$ cat config.mk
export PLATFORM = asap7
export DESIGN_NAME = vga_mem_arbiter
export DESIGN_NICKNAME = d
export VERILOG_FILES = /design/src/rtl/vga_mem_arbiter.sv
export SDC_FILE = /design/constraint.sdc
export NUM_CORES = 1
export LEC_CHECK = 0
export BUFFER_PORTS_ARGS = -buffer_cell BUFx2_ASAP7_75t_R
export CORE_AREA = 1.2 1.2 11.3 11.5
export CORNER = BC
export DETAILED_ROUTE_END_ITERATION = 16
export DIE_AREA = 0 0 12.5 12.7
export PLACE_DENSITY = 0.88
export SLEW_MARGIN = 20
export SYNTH_ARGS = -nofsm -noshare
export SYNTH_HDL_FRONTEND = slang
export SYNTH_SLANG_ARGS = --single-unit
$ cat constraint.sdc
# times in ps, capacitances in fF
create_clock -name clk -period 450 [get_ports clk]
set_clock_uncertainty 20 [all_clocks]
set_input_delay 22.5 -clock clk [delete_from_list [all_inputs] [get_ports clk]]
set_output_delay 22.5 -clock clk [all_outputs]
set_load 1 [all_outputs]
$ cat src/rtl/vga_mem_arbiter.sv
// Four-port arbiter and sequencer for the shared single-port frame memory.
// Define ARB_ROUND_ROBIN_EN to rotate BUF/CONV/HPS priority; CAM always stays highest.
module vga_mem_arbiter #(
  parameter int unsigned AW = 16,
  parameter int unsigned DW = 32
) (
  input  logic              clk,
  input  logic              reset,
  input  logic [3:0]        req,
  input  logic [3:0]        lock,
  input  logic [3:0]        we,
  input  logic [4*AW-1:0]   addr_in,
  input  logic [4*DW-1:0]   wdata_in,
  output logic [3:0]        gnt,
  output logic [3:0]        rd_valid,
  output logic [DW-1:0]     rd_data,
  output logic [AW-1:0]     mem_addr,
  output logic [DW-1:0]     mem_wdata,
  output logic              mem_we,
  input  logic [DW-1:0]     mem_rdata,
  output logic              busy
);

  localparam int unsigned NREQ = 4;

  typedef enum logic [1:0] {ST_IDLE, ST_GRANT, ST_LOCKED} state_e;

  state_e          state_q, state_d;
  logic [NREQ-1:0] gnt_q, gnt_d;
  logic [NREQ-1:0] rd_valid_q, rd_valid_d;
  logic [AW-1:0]   addr_hold_q, addr_hold_d;
  logic [1:0]      win_idx;
  logic            win_any;
  logic            keep;

  // Owner keeps a locked burst unless CAM asks for the bus.
  assign keep    = (|(gnt_q & req & lock)) && !(req[0] && !gnt_q[0]);
  assign win_any = |req;

`ifdef ARB_ROUND_ROBIN_EN
  logic [1:0] rr_q, rr_d;
  logic [2:0] cand;
  logic       found;

  // CAM first, then scan BUF..HPS starting at the pointer.
  always_comb begin
    win_idx = 2'd0;
    cand    = 3'd0;
    found   = 1'b0;
    if (req[0]) begin
      found = 1'b1;
    end else begin
      for (int k = 0; k < 3; k++) begin
        cand = {1'b0, rr_q} + 3'(k);
        if (cand > 3'd3) cand = cand - 3'd3;
        if (!found && req[cand[1:0]]) begin
          found   = 1'b1;
          win_idx = cand[1:0];
        end
      end
    end
  end

  always_comb begin
    rr_d = rr_q;
    if (!keep && win_any && (win_idx != 2'd0)) begin
      rr_d = (win_idx == 2'd3) ? 2'd1 : (win_idx + 2'd1);
    end
  end

  always_ff @(posedge clk or posedge reset) begin
    if (reset) rr_q <= 2'd1;
    else       rr_q <= rr_d;
  end
`else
  always_comb begin
    win_idx = 2'd0;
    if      (req[0]) win_idx = 2'd0;
    else if (req[1]) win_idx = 2'd1;
    else if (req[2]) win_idx = 2'd2;
    else if (req[3]) win_idx = 2'd3;
  end
`endif

  // Memory port mux: only a granted, still-requesting master touches memory.
  always_comb begin
    mem_addr  = addr_hold_q;
    mem_wdata = '0;
    mem_we    = 1'b0;
    for (int i = 0; i < NREQ; i++) begin
      if (gnt_q[i] && req[i]) begin
        mem_addr  = addr_in[i*AW +: AW];
        mem_wdata = wdata_in[i*DW +: DW];
        mem_we    = we[i];
      end
    end
  end

  always_comb begin
    state_d     = ST_IDLE;
    gnt_d       = '0;
    rd_valid_d  = gnt_q & req & ~we;
    addr_hold_d = mem_addr;
    if (keep) begin
      state_d = ST_LOCKED;
      gnt_d   = gnt_q;
    end else if (win_any) begin
      state_d = ST_GRANT;
      gnt_d   = NREQ'(1'b1) << win_idx;
    end
  end

  always_ff @(posedge clk or posedge reset) begin
    if (reset) begin
      state_q     <= ST_IDLE;
      gnt_q       <= '0;
      rd_valid_q  <= '0;
      addr_hold_q <= '0;
    end else begin
      state_q     <= state_d;
      gnt_q       <= gnt_d;
      rd_valid_q  <= rd_valid_d;
      addr_hold_q <= addr_hold_d;
    end
  end

  assign gnt      = gnt_q;
  assign rd_valid = rd_valid_q;
  assign rd_data  = mem_rdata;
  assign busy     = (state_q != ST_IDLE);

endmodule

[Yosys cells after proc, flatten, opt, wreduce, memory -nomap -nowiden]
Cells that the tools add are included.
Storage, ports and cells
  register bits: 26
  latch bits: 0
  bits in writable memories: 0
  bits in read-only memories: 0
  bits of input ports: 238
  output and inout bits: 90
  memories kept: 0
Operators by class
  add/subtract/negate cells: 0
  $mul: 0
  divide/modulo/power cells: 0
  $lt $le $gt $ge: 0
  equality and inequality tests: 0
  shifts and indexed selects: 1
  muxes and demuxes: 19
  bitwise operators: 4
  reductions and logical operators: 11
Operator list (number)
  32-bit 2-to-1 mux: 4
  16-bit 2-to-1 mux: 4
  4-bit bitwise AND: 3
  2-bit 2-to-1 mux: 5
  4-bit OR reduction: 2
  1-bit logical AND: 6
  1-bit 2-to-1 mux: 5
  4-bit 2-to-1 mux: 1
  4-bit inverter: 1
  1-bit by 2-bit left shift with 4-bit output (first input constant): 1
  1-bit zero test: 2
  2-bit nonzero test: 1

[Longest topological paths before layout]
Gate-level depths: netlist of the first run.
  depth in word-level cells: 6
  mapped depth: 7
  gate-level depth less buffers: 4

[Least setup slack after synthesis of the first run]
No wires, ideal clock.
  path type: reg2out
  start point: register gnt_q[3] (netlist: gnt[3])
  end point: output port mem_addr[10]
  data arrival time: 160.1 ps
  setup slack: 247.4 ps
  cell stages (with the launch flop): 8
  path buffers: 3
  path through: DFFASRHQNx1 INVx1 BUFx3 AO22x1 BUFx2 BUFx3 AOI21x1 AOI21x1
Between the ends
  word-level cells in the longest chain between the ends: 2
RTL lines
  start, declared: line 29  | logic [NREQ-1:0] gnt_q, gnt_d;
  start signal, assigned: line 121  | gnt_q <= gnt_d;
  1-bit logical AND: line 91  | if (gnt_q[i] && req[i]) begin
  16-bit 2-to-1 mux: line 91
  end, declared: line 17  | output logic [AW-1:0] mem_addr,
No other way between the ends.

[Worst setup path in the final report of the first run]
  start point: register gnt_q[3] (netlist: gnt[3])
  end point: output port mem_addr[11]
The elaborated chain is that of the path after synthesis.

==> run metrics, run 1 <==
Crit Path Class=flip-flop to output port; via count of the first global-routing pass=a little over 5000; chip height=around 13 um; reported leakage power=between 30 and 40 nW; net count reported at finish=894; Worst path top cell family by delay=buffers and inverters; Placement Setup Slack=approximately 150 ps; floorplan die area=approximately 160 um^2; first-pass detailed-route iteration total=4; global-route wire length before repair=2690 um; proportion of power drawn by flip-flops and latches=0.282; utilization after layout=0.659; share of post-route cells with drive strength above 1=0.627; Buffers & Inverters on Critical Path=4; largest stage delay on the critical path=about 78 ps; worst hold path cell count=5; TritonCTS Buffers=3; aggregate routed wire length=between 1500 and 2000 um; total grt overflow=0; Std-Cell Rows=37; number of hold-slack violations in the final timing report=0; element type at the critical path start=flip-flop; # resized after CTS=0; Filler Cells Inserted=roughly 500; Max transition margin=0.406; worst slew pin tran=~190 ps; biggest area consumer among synthesized cells=DFFASRHQNx1; fraction of power spent switching nets=0.360; Max Buffers Root-to-Sink=2; GRT Overall Usage=0.133; residual DRC count=0; hold-fix buffers at CTS=between 90 and 100; Final period util=0.797; Routed WL per cell=~2.5 um; cell count after placement=~630; total area of sequential cells=about 10 um^2; count of unique library cells instantiated by Yosys=27; internal portion of total power=approximately 0.22 mW; highest fanout seen on the critical path=24; biggest area contributors in the synthesized netlist=DFFASRHQNx1 24%, AO221x1 17%, BUFx2 11%, AO32x1 9.2%, OA21x2 8.5%; netlist area before placement=between 40 and 50 um^2; die width=about 13 um; Clock Latency Late Sink=~38 ps; instance count of the mapped netlist=337; input/output buffers=approximately 260; post-layout minimum cycle time=between 300 and 400 ps; total net switching power=about 0.12 mW; fraction of power consumed by the clock network=0.103; area taken by multi-input logic gates=25.1 um^2; r2r worst-path depth=7; proportion of netlist area held by the largest area contributor=0.236; pin count of the biggest net entering global routing=50; required time worst endpoint=408 ps; power per standard cell area=5190 mW/mm^2; endpoint class of the critical path=output port; setup slack after layout=91.2 ps; class of the worst hold path=primary input to flip-flop; clock transition at the register clock pins on the worst setup and hold paths after CTS=between 30 and 40 ps; sequential area share after synthesis=0.236; core footprint=around 100 um^2; number of storage elements in the synthesis netlist=26; TritonCTS clock tree=done; maximum VDD drop=1770 uV; Top-Level Pins=between 300 and 400; f_max=about 2.8 GHz; total number of vias=~5400; cell breakdown of the critical path=INVx1 > BUFx3 > AO22x1 > AOI21x1 > BUFx2 > AOI21x1 > BUFx2; final estimated routing congestion in global placement=0.600; count of endpoints failing setup in the final report=0; buffer count from post-CTS setup fixing=0; synthesized area per cell=roughly 0.12 um^2; RSZ-0062 raised after global routing=false; status=completed; starting utilization of the core area=0.417; number of levels in the clock H-tree=1; number of synthesis warnings=1; Worst path slowest cell=AO22x1; Final Instance Count excl. Fillers=728; post-route setup TNS=0 ps; power share of the combinational group=0.615; number of max-slew violations in the final report=0; number of violations reported at the end of detailed-routing iteration 0=approximately 180; CTS root buffer=BUFx2; remaining number of nets flagged by the antenna check after routing=0; arrival time at the worst endpoint=roughly 320 ps; number of max-cap violations=0; vias per cell=roughly 7.4; Tot Pwr=~0.34 mW; antenna diode count=0; layout overhead on the synthesized area=58.0%; critical path depth=7; total clock sinks=26; dpl hpwl=1350 um
logic make-up (layout without fill, tap and decap cells):
family | Yosys count | after routing | synth area share
and+or+nand+nor | 34 | 34 | 0.0728
buffers and inverters | 99 | 391 | 0.163
AOI/OAI and AO/OA | 177 | 177 | 0.528
DFF | 26 | 26 | 0.236
other | 1 | 26 | 0.00105
cell usage in the layout, fill, tap and decap left out, types with 2 or more instances in the layout:
cell,instances
OAI21x1,5
OA21x2,35
INVx2,2
NOR2x1,6
AO33x2,2
OR4x1,3
AND3x1,15
AO32x1,33
BUFx2,360
TIEHIx1,26
AO21x1,4
OA211x2,2
DFFASRHQNx1,26
INVx1,25
AOI21x1,30
AND2x2,3
BUFx3,3
AO221x1,48
OAI22x1,15
NAND2x1,5
sequential cells by signal (all words and copies together), names as in the netlist:
| signal | cells |
|---|---|
| addr_hold_q | 16 |
| gnt | 4 |
| rd_valid | 4 |
| state_q | 2 |
cell usage after synthesis (all sizes together):
| library cell | n |
|---|---|
| OAI21 | 5 |
| NOR2 | 6 |
| BUF | 71 |
| AO32 | 33 |
| NAND2 | 5 |
| AND3 | 15 |
| AO22 | 1 |
| OR5 | 1 |
| AO211 | 1 |
| INV | 28 |
| AO21 | 4 |
| OR3 | 1 |
| OR4 | 3 |
| OA22 | 1 |
| AO33 | 2 |
| OA21 | 35 |
| AO221 | 48 |
| TIEHI | 1 |
| AND2 | 3 |
| OA211 | 2 |
| AOI21 | 30 |
| DFFASRHQN | 26 |
| OAI22 | 15 |
routing by layer:
metal	global-route usage	wire length, um
M2	0.257	474
M3	0.245	779
M4	0.0843	409
M5	0.0670	166
M6	0.00606	7
M7	0	0
power by group through the flow:
| stage | logic, mW | clock network (mW) | registers (mW) |
|---|---|---|---|
| 6_report | 0.211 | 0.0354 | 0.0966 |
| 3_5_place_dp | 0.179 | 0 | 0.0986 |
| 5_1_grt | 0.219 | 0.0376 | 0.0972 |
| 3_3_place_gp | 0.178 | 0 | 0.0982 |
| 2_1_floorplan | 0.109 | 0 | 0.0968 |
| 4_1_cts | 0.207 | 0.0360 | 0.0963 |
worst paths after layout:
path,start,endpoint,slack [ps]
setup / recovery,gnt[3],mem_addr[11],91
hold / removal,addr_in[34],addr_hold_q[2],0.3
setup reg to reg,gnt[3],addr_hold_q[0],139
hold reg to reg,gnt[3],gnt[3],29
max in group asynchronous,reset,addr_hold_q[13],380
min in group asynchronous,reset,rd_valid[3],3
stage by stage:
step	area (um^2)	hold WS [ps]
after floorplan	42.9	-1.75
after CTS	66.1	0.0420
after detailed placement	59.0	12.3
after global placement	59.0	12.0
after global routing	66.1	0.244
final	66.1	0.261
tightest hold or removal path, delay by kind of cell:
kind	cells	cell delay (ps)
buffers and inverters	3	37
AOI/OAI and AO/OA	2	14
area by class of cell:
class,count,area share
tie,26,0.0172
sequential,26,0.149
timing repair buffer,360,0.398
clock buffer,3,0.00331
tap,74,0.0326
multi-input combinational,211,0.380
inverter,28,0.0201
Power figures use the tool's default switching activity.
==> run 2: changes to the inputs <==
- ABC_AREA: not set -> 1
- CORE_AREA: 1.2 1.2 11.3 11.5 -> 1.2 1.2 13 13.2
- DIE_AREA: 0 0 12.5 12.7 -> 0 0 14.2 14.4
- PLACE_DENSITY: 0.88 -> 0.79
- clock period: 450 -> 310 ps (I/O delays scaled with it)
==> run 2 against run 1 <==
  * Die area increased by 29%
  * Non-clock buffer count increased by 62
  * Count of clock-buffer cells in the layout increased by 1
  * Clock power increased by 130%
  * Combinational power increased by 92%
==> run metrics, run 2 <==
status=completed; number of max-cap violations=0 (unchanged); worst hold path cell count=7 (+2); Clock Latency Late Sink=41 ps (+3 ps); highest fanout seen on the critical path=36 (+50%); r2r worst-path depth=7 (unchanged); start point of the critical path=gnt[2]; number of violations reported at the end of detailed-routing iteration 0=168 (-7.7%); post-route standard cell area excluding fillers=81.3 um^2 (+23%); CTS root buffer=BUFx4; aggregate routed wire length=1930 um (+5.2%); most common cell after layout, fill and taps aside=BUFx2; proportion of netlist area held by the largest area contributor=0.226 (-0.00993); GRT Overall Usage=0.112 (-0.0210); number of synthesis warnings=1 (unchanged); Reg2Reg Launch Point=gnt[2]; count of unique library cells instantiated by Yosys=22 (-19%); RSZ-0062 raised after global routing=false; Max transition margin=0.434 (+0.0277); net count reported at finish=1119 (+25%); biggest area contributors in the synthesized netlist=OAI21x1 23%, DFFASRHQNx1 19%, OA21x2 9.7%, AO21x1 8.3%, NAND2x1 8.0%; post-route setup TNS=0 ps (unchanged); area taken by multi-input logic gates=32.5 um^2 (+29%); highest-count cells in the layout ignoring fill and taps=415 x BUFx2, 100 x OAI21x1, 78 x INVx1; count of endpoints failing setup in the final report=0 (unchanged); element type at the critical path start=flip-flop; instance count of the mapped netlist=498 (+48%); layout overhead on the synthesized area=57.3%; DRT M2 WL=570 um (+20%); Filler Cells Inserted=711 (+45%); Most flops, register=addr_hold_q; chip height=14.4 um (+13%); worst slew pin tran=181 ps (-8.87 ps); global-route wire length before repair=2960 um (+9.8%); Top-Level Pins=328 (unchanged); TritonCTS Buffers=3 (unchanged); input/output buffers=263 (unchanged); Crit Path Class=flip-flop to output port; Post-synth top cells=100 x OAI21x1, 78 x INVx1, 51 x BUFx2; reported leakage power=49.5 nW (+39%); # resized after CTS=0 (unchanged); biggest area consumer among synthesized cells=OAI21x1; TritonCTS clock tree=done; clock transition at the register clock pins on the worst setup and hold paths after CTS=22 ps (-11 ps); f_max=3.30 GHz; buffer count from post-CTS setup fixing=0 (unchanged); antenna diode count=0 (unchanged); maximum VDD drop=3370 uV (+91%); Tot Pwr=0.627 mW (+83%); M4 routed wirelength=299 um (-27%); share of post-route cells with drive strength above 1=0.557 (-0.0701); core footprint=136 um^2 (+36%); total number of vias=6033 (+12%); die width=14.2 um (+14%); M3 Routed Length=884 um (+13%); post-layout minimum cycle time=303 ps; start point of the worst hold path=addr_in[0]; total clock sinks=26 (unchanged); via count of the first global-routing pass=5999 (+16%); Final period util=0.979; setup slack after layout=6.55 ps (-84.7 ps); netlist area before placement=51.7 um^2 (+24%); dpl hpwl=1330 um (-1.9%); Placement Setup Slack=75.1 ps (-74.1 ps); number of levels in the clock H-tree=1 (unchanged); most common cell in the netlist=OAI21x1; share of flip-flops with an asynchronous set or reset=1.00 (unchanged); dpl cell area=69.8 um^2 (+18%); floorplan die area=204 um^2 (+29%); arrival time at the worst endpoint=268 ps (-48 ps); pin count of the biggest net entering global routing=52 (+4.0%); starting utilization of the core area=0.380 (-0.0370); Std-Cell Rows=43 (+16%); endpoint class of the critical path=output port; number of storage elements in the synthesis netlist=26 (unchanged); remaining number of nets flagged by the antenna check after routing=0 (unchanged); Max Buffers Root-to-Sink=2 (unchanged); primary flip-flop cell chosen by synthesis mapping=DFFASRHQNx1; residual DRC count=0 (unchanged); hold-fix buffers at CTS=152 (+62%); required time worst endpoint=275 ps (-133 ps); class of the worst hold path=primary input to flip-flop; synthesized area per cell=0.104 um^2 (-16%); final estimated routing congestion in global placement=0.581 (-3.2%); total grt overflow=0 (unchanged); total area of sequential cells=9.86 um^2 (unchanged); number of max-slew violations in the final report=0 (unchanged); first-pass detailed-route iteration total=4 (unchanged); power per standard cell area=7710 mW/mm^2 (+49%); vias per cell=6.25 (-16%); number of hold-slack violations in the final timing report=0 (unchanged); Routed WL per cell=2.00 um (-21%); sequential area share after synthesis=0.191 (-0.0449); flip-flop count of the largest register, all copies and words added=16 (unchanged)
[run 2: layout make-up]
| class | count | area share |
|---|---|---|
| Clock buffer | 4 | 0.00592 |
| Inverter | 84 | 0.0471 |
| Multi-Input combinational cell | 318 | 0.399 |
| Sequential cell | 26 | 0.121 |
| Tap cell | 86 | 0.0308 |
| Tie cell | 26 | 0.0140 |
| Timing Repair Buffer | 422 | 0.382 |
[run 2: kinds of logic after synthesis]
group	synth area share
AND/OR/NAND/NOR	0.181
other	0.000846
AO/OA/AOI/OAI	0.446
buffers and inverters	0.182
flip-flops	0.191
[run 2: final timing paths]
kind                       slack [ps]              end
setup reg to reg                   42  addr_hold_q[14]
hold / removal                      2   addr_hold_q[0]
max in group asynchronous         234      rd_valid[3]
hold reg to reg                    37           gnt[1]
min in group asynchronous          11  addr_hold_q[14]
setup / recovery                    7     mem_addr[14]
[run 2: through the flow]
step            util  instances  hold slack (ps)
6_report       0.598        966             2.39
4_1_cts        0.598        966             1.81
2_1_floorplan      -        523            -8.75
5_1_grt        0.598        966             3.26
3_3_place_gp   0.513        810             4.81
3_5_place_dp   0.513        810             4.92
[run 2: metal layers]
layer | vias up | global-route usage
M1 | 2329 | -
M2 | 2968 | 0.213
M3 | 533 | 0.226
M4 | 197 | 0.0488
M5 | 6 | 0.0579
M6 | 0 | 0.000939
M7 | - | 0
[run 2: where the power goes]
part           leakage (nW)  switching (mW)  internal (mW)
Clock                 0.381          0.0421         0.0380
Combinational          46.2           0.179          0.226
Sequential             3.00         0.00868          0.133
[run 2: critical path, cell delays in order (launching register included)]
cell,delay [ps]
DFFASRHQNx1,54
INVx2,14
NAND2x2,40
BUFx3,42
OAI21x1,15
OAI21x1,15
BUFx2,17
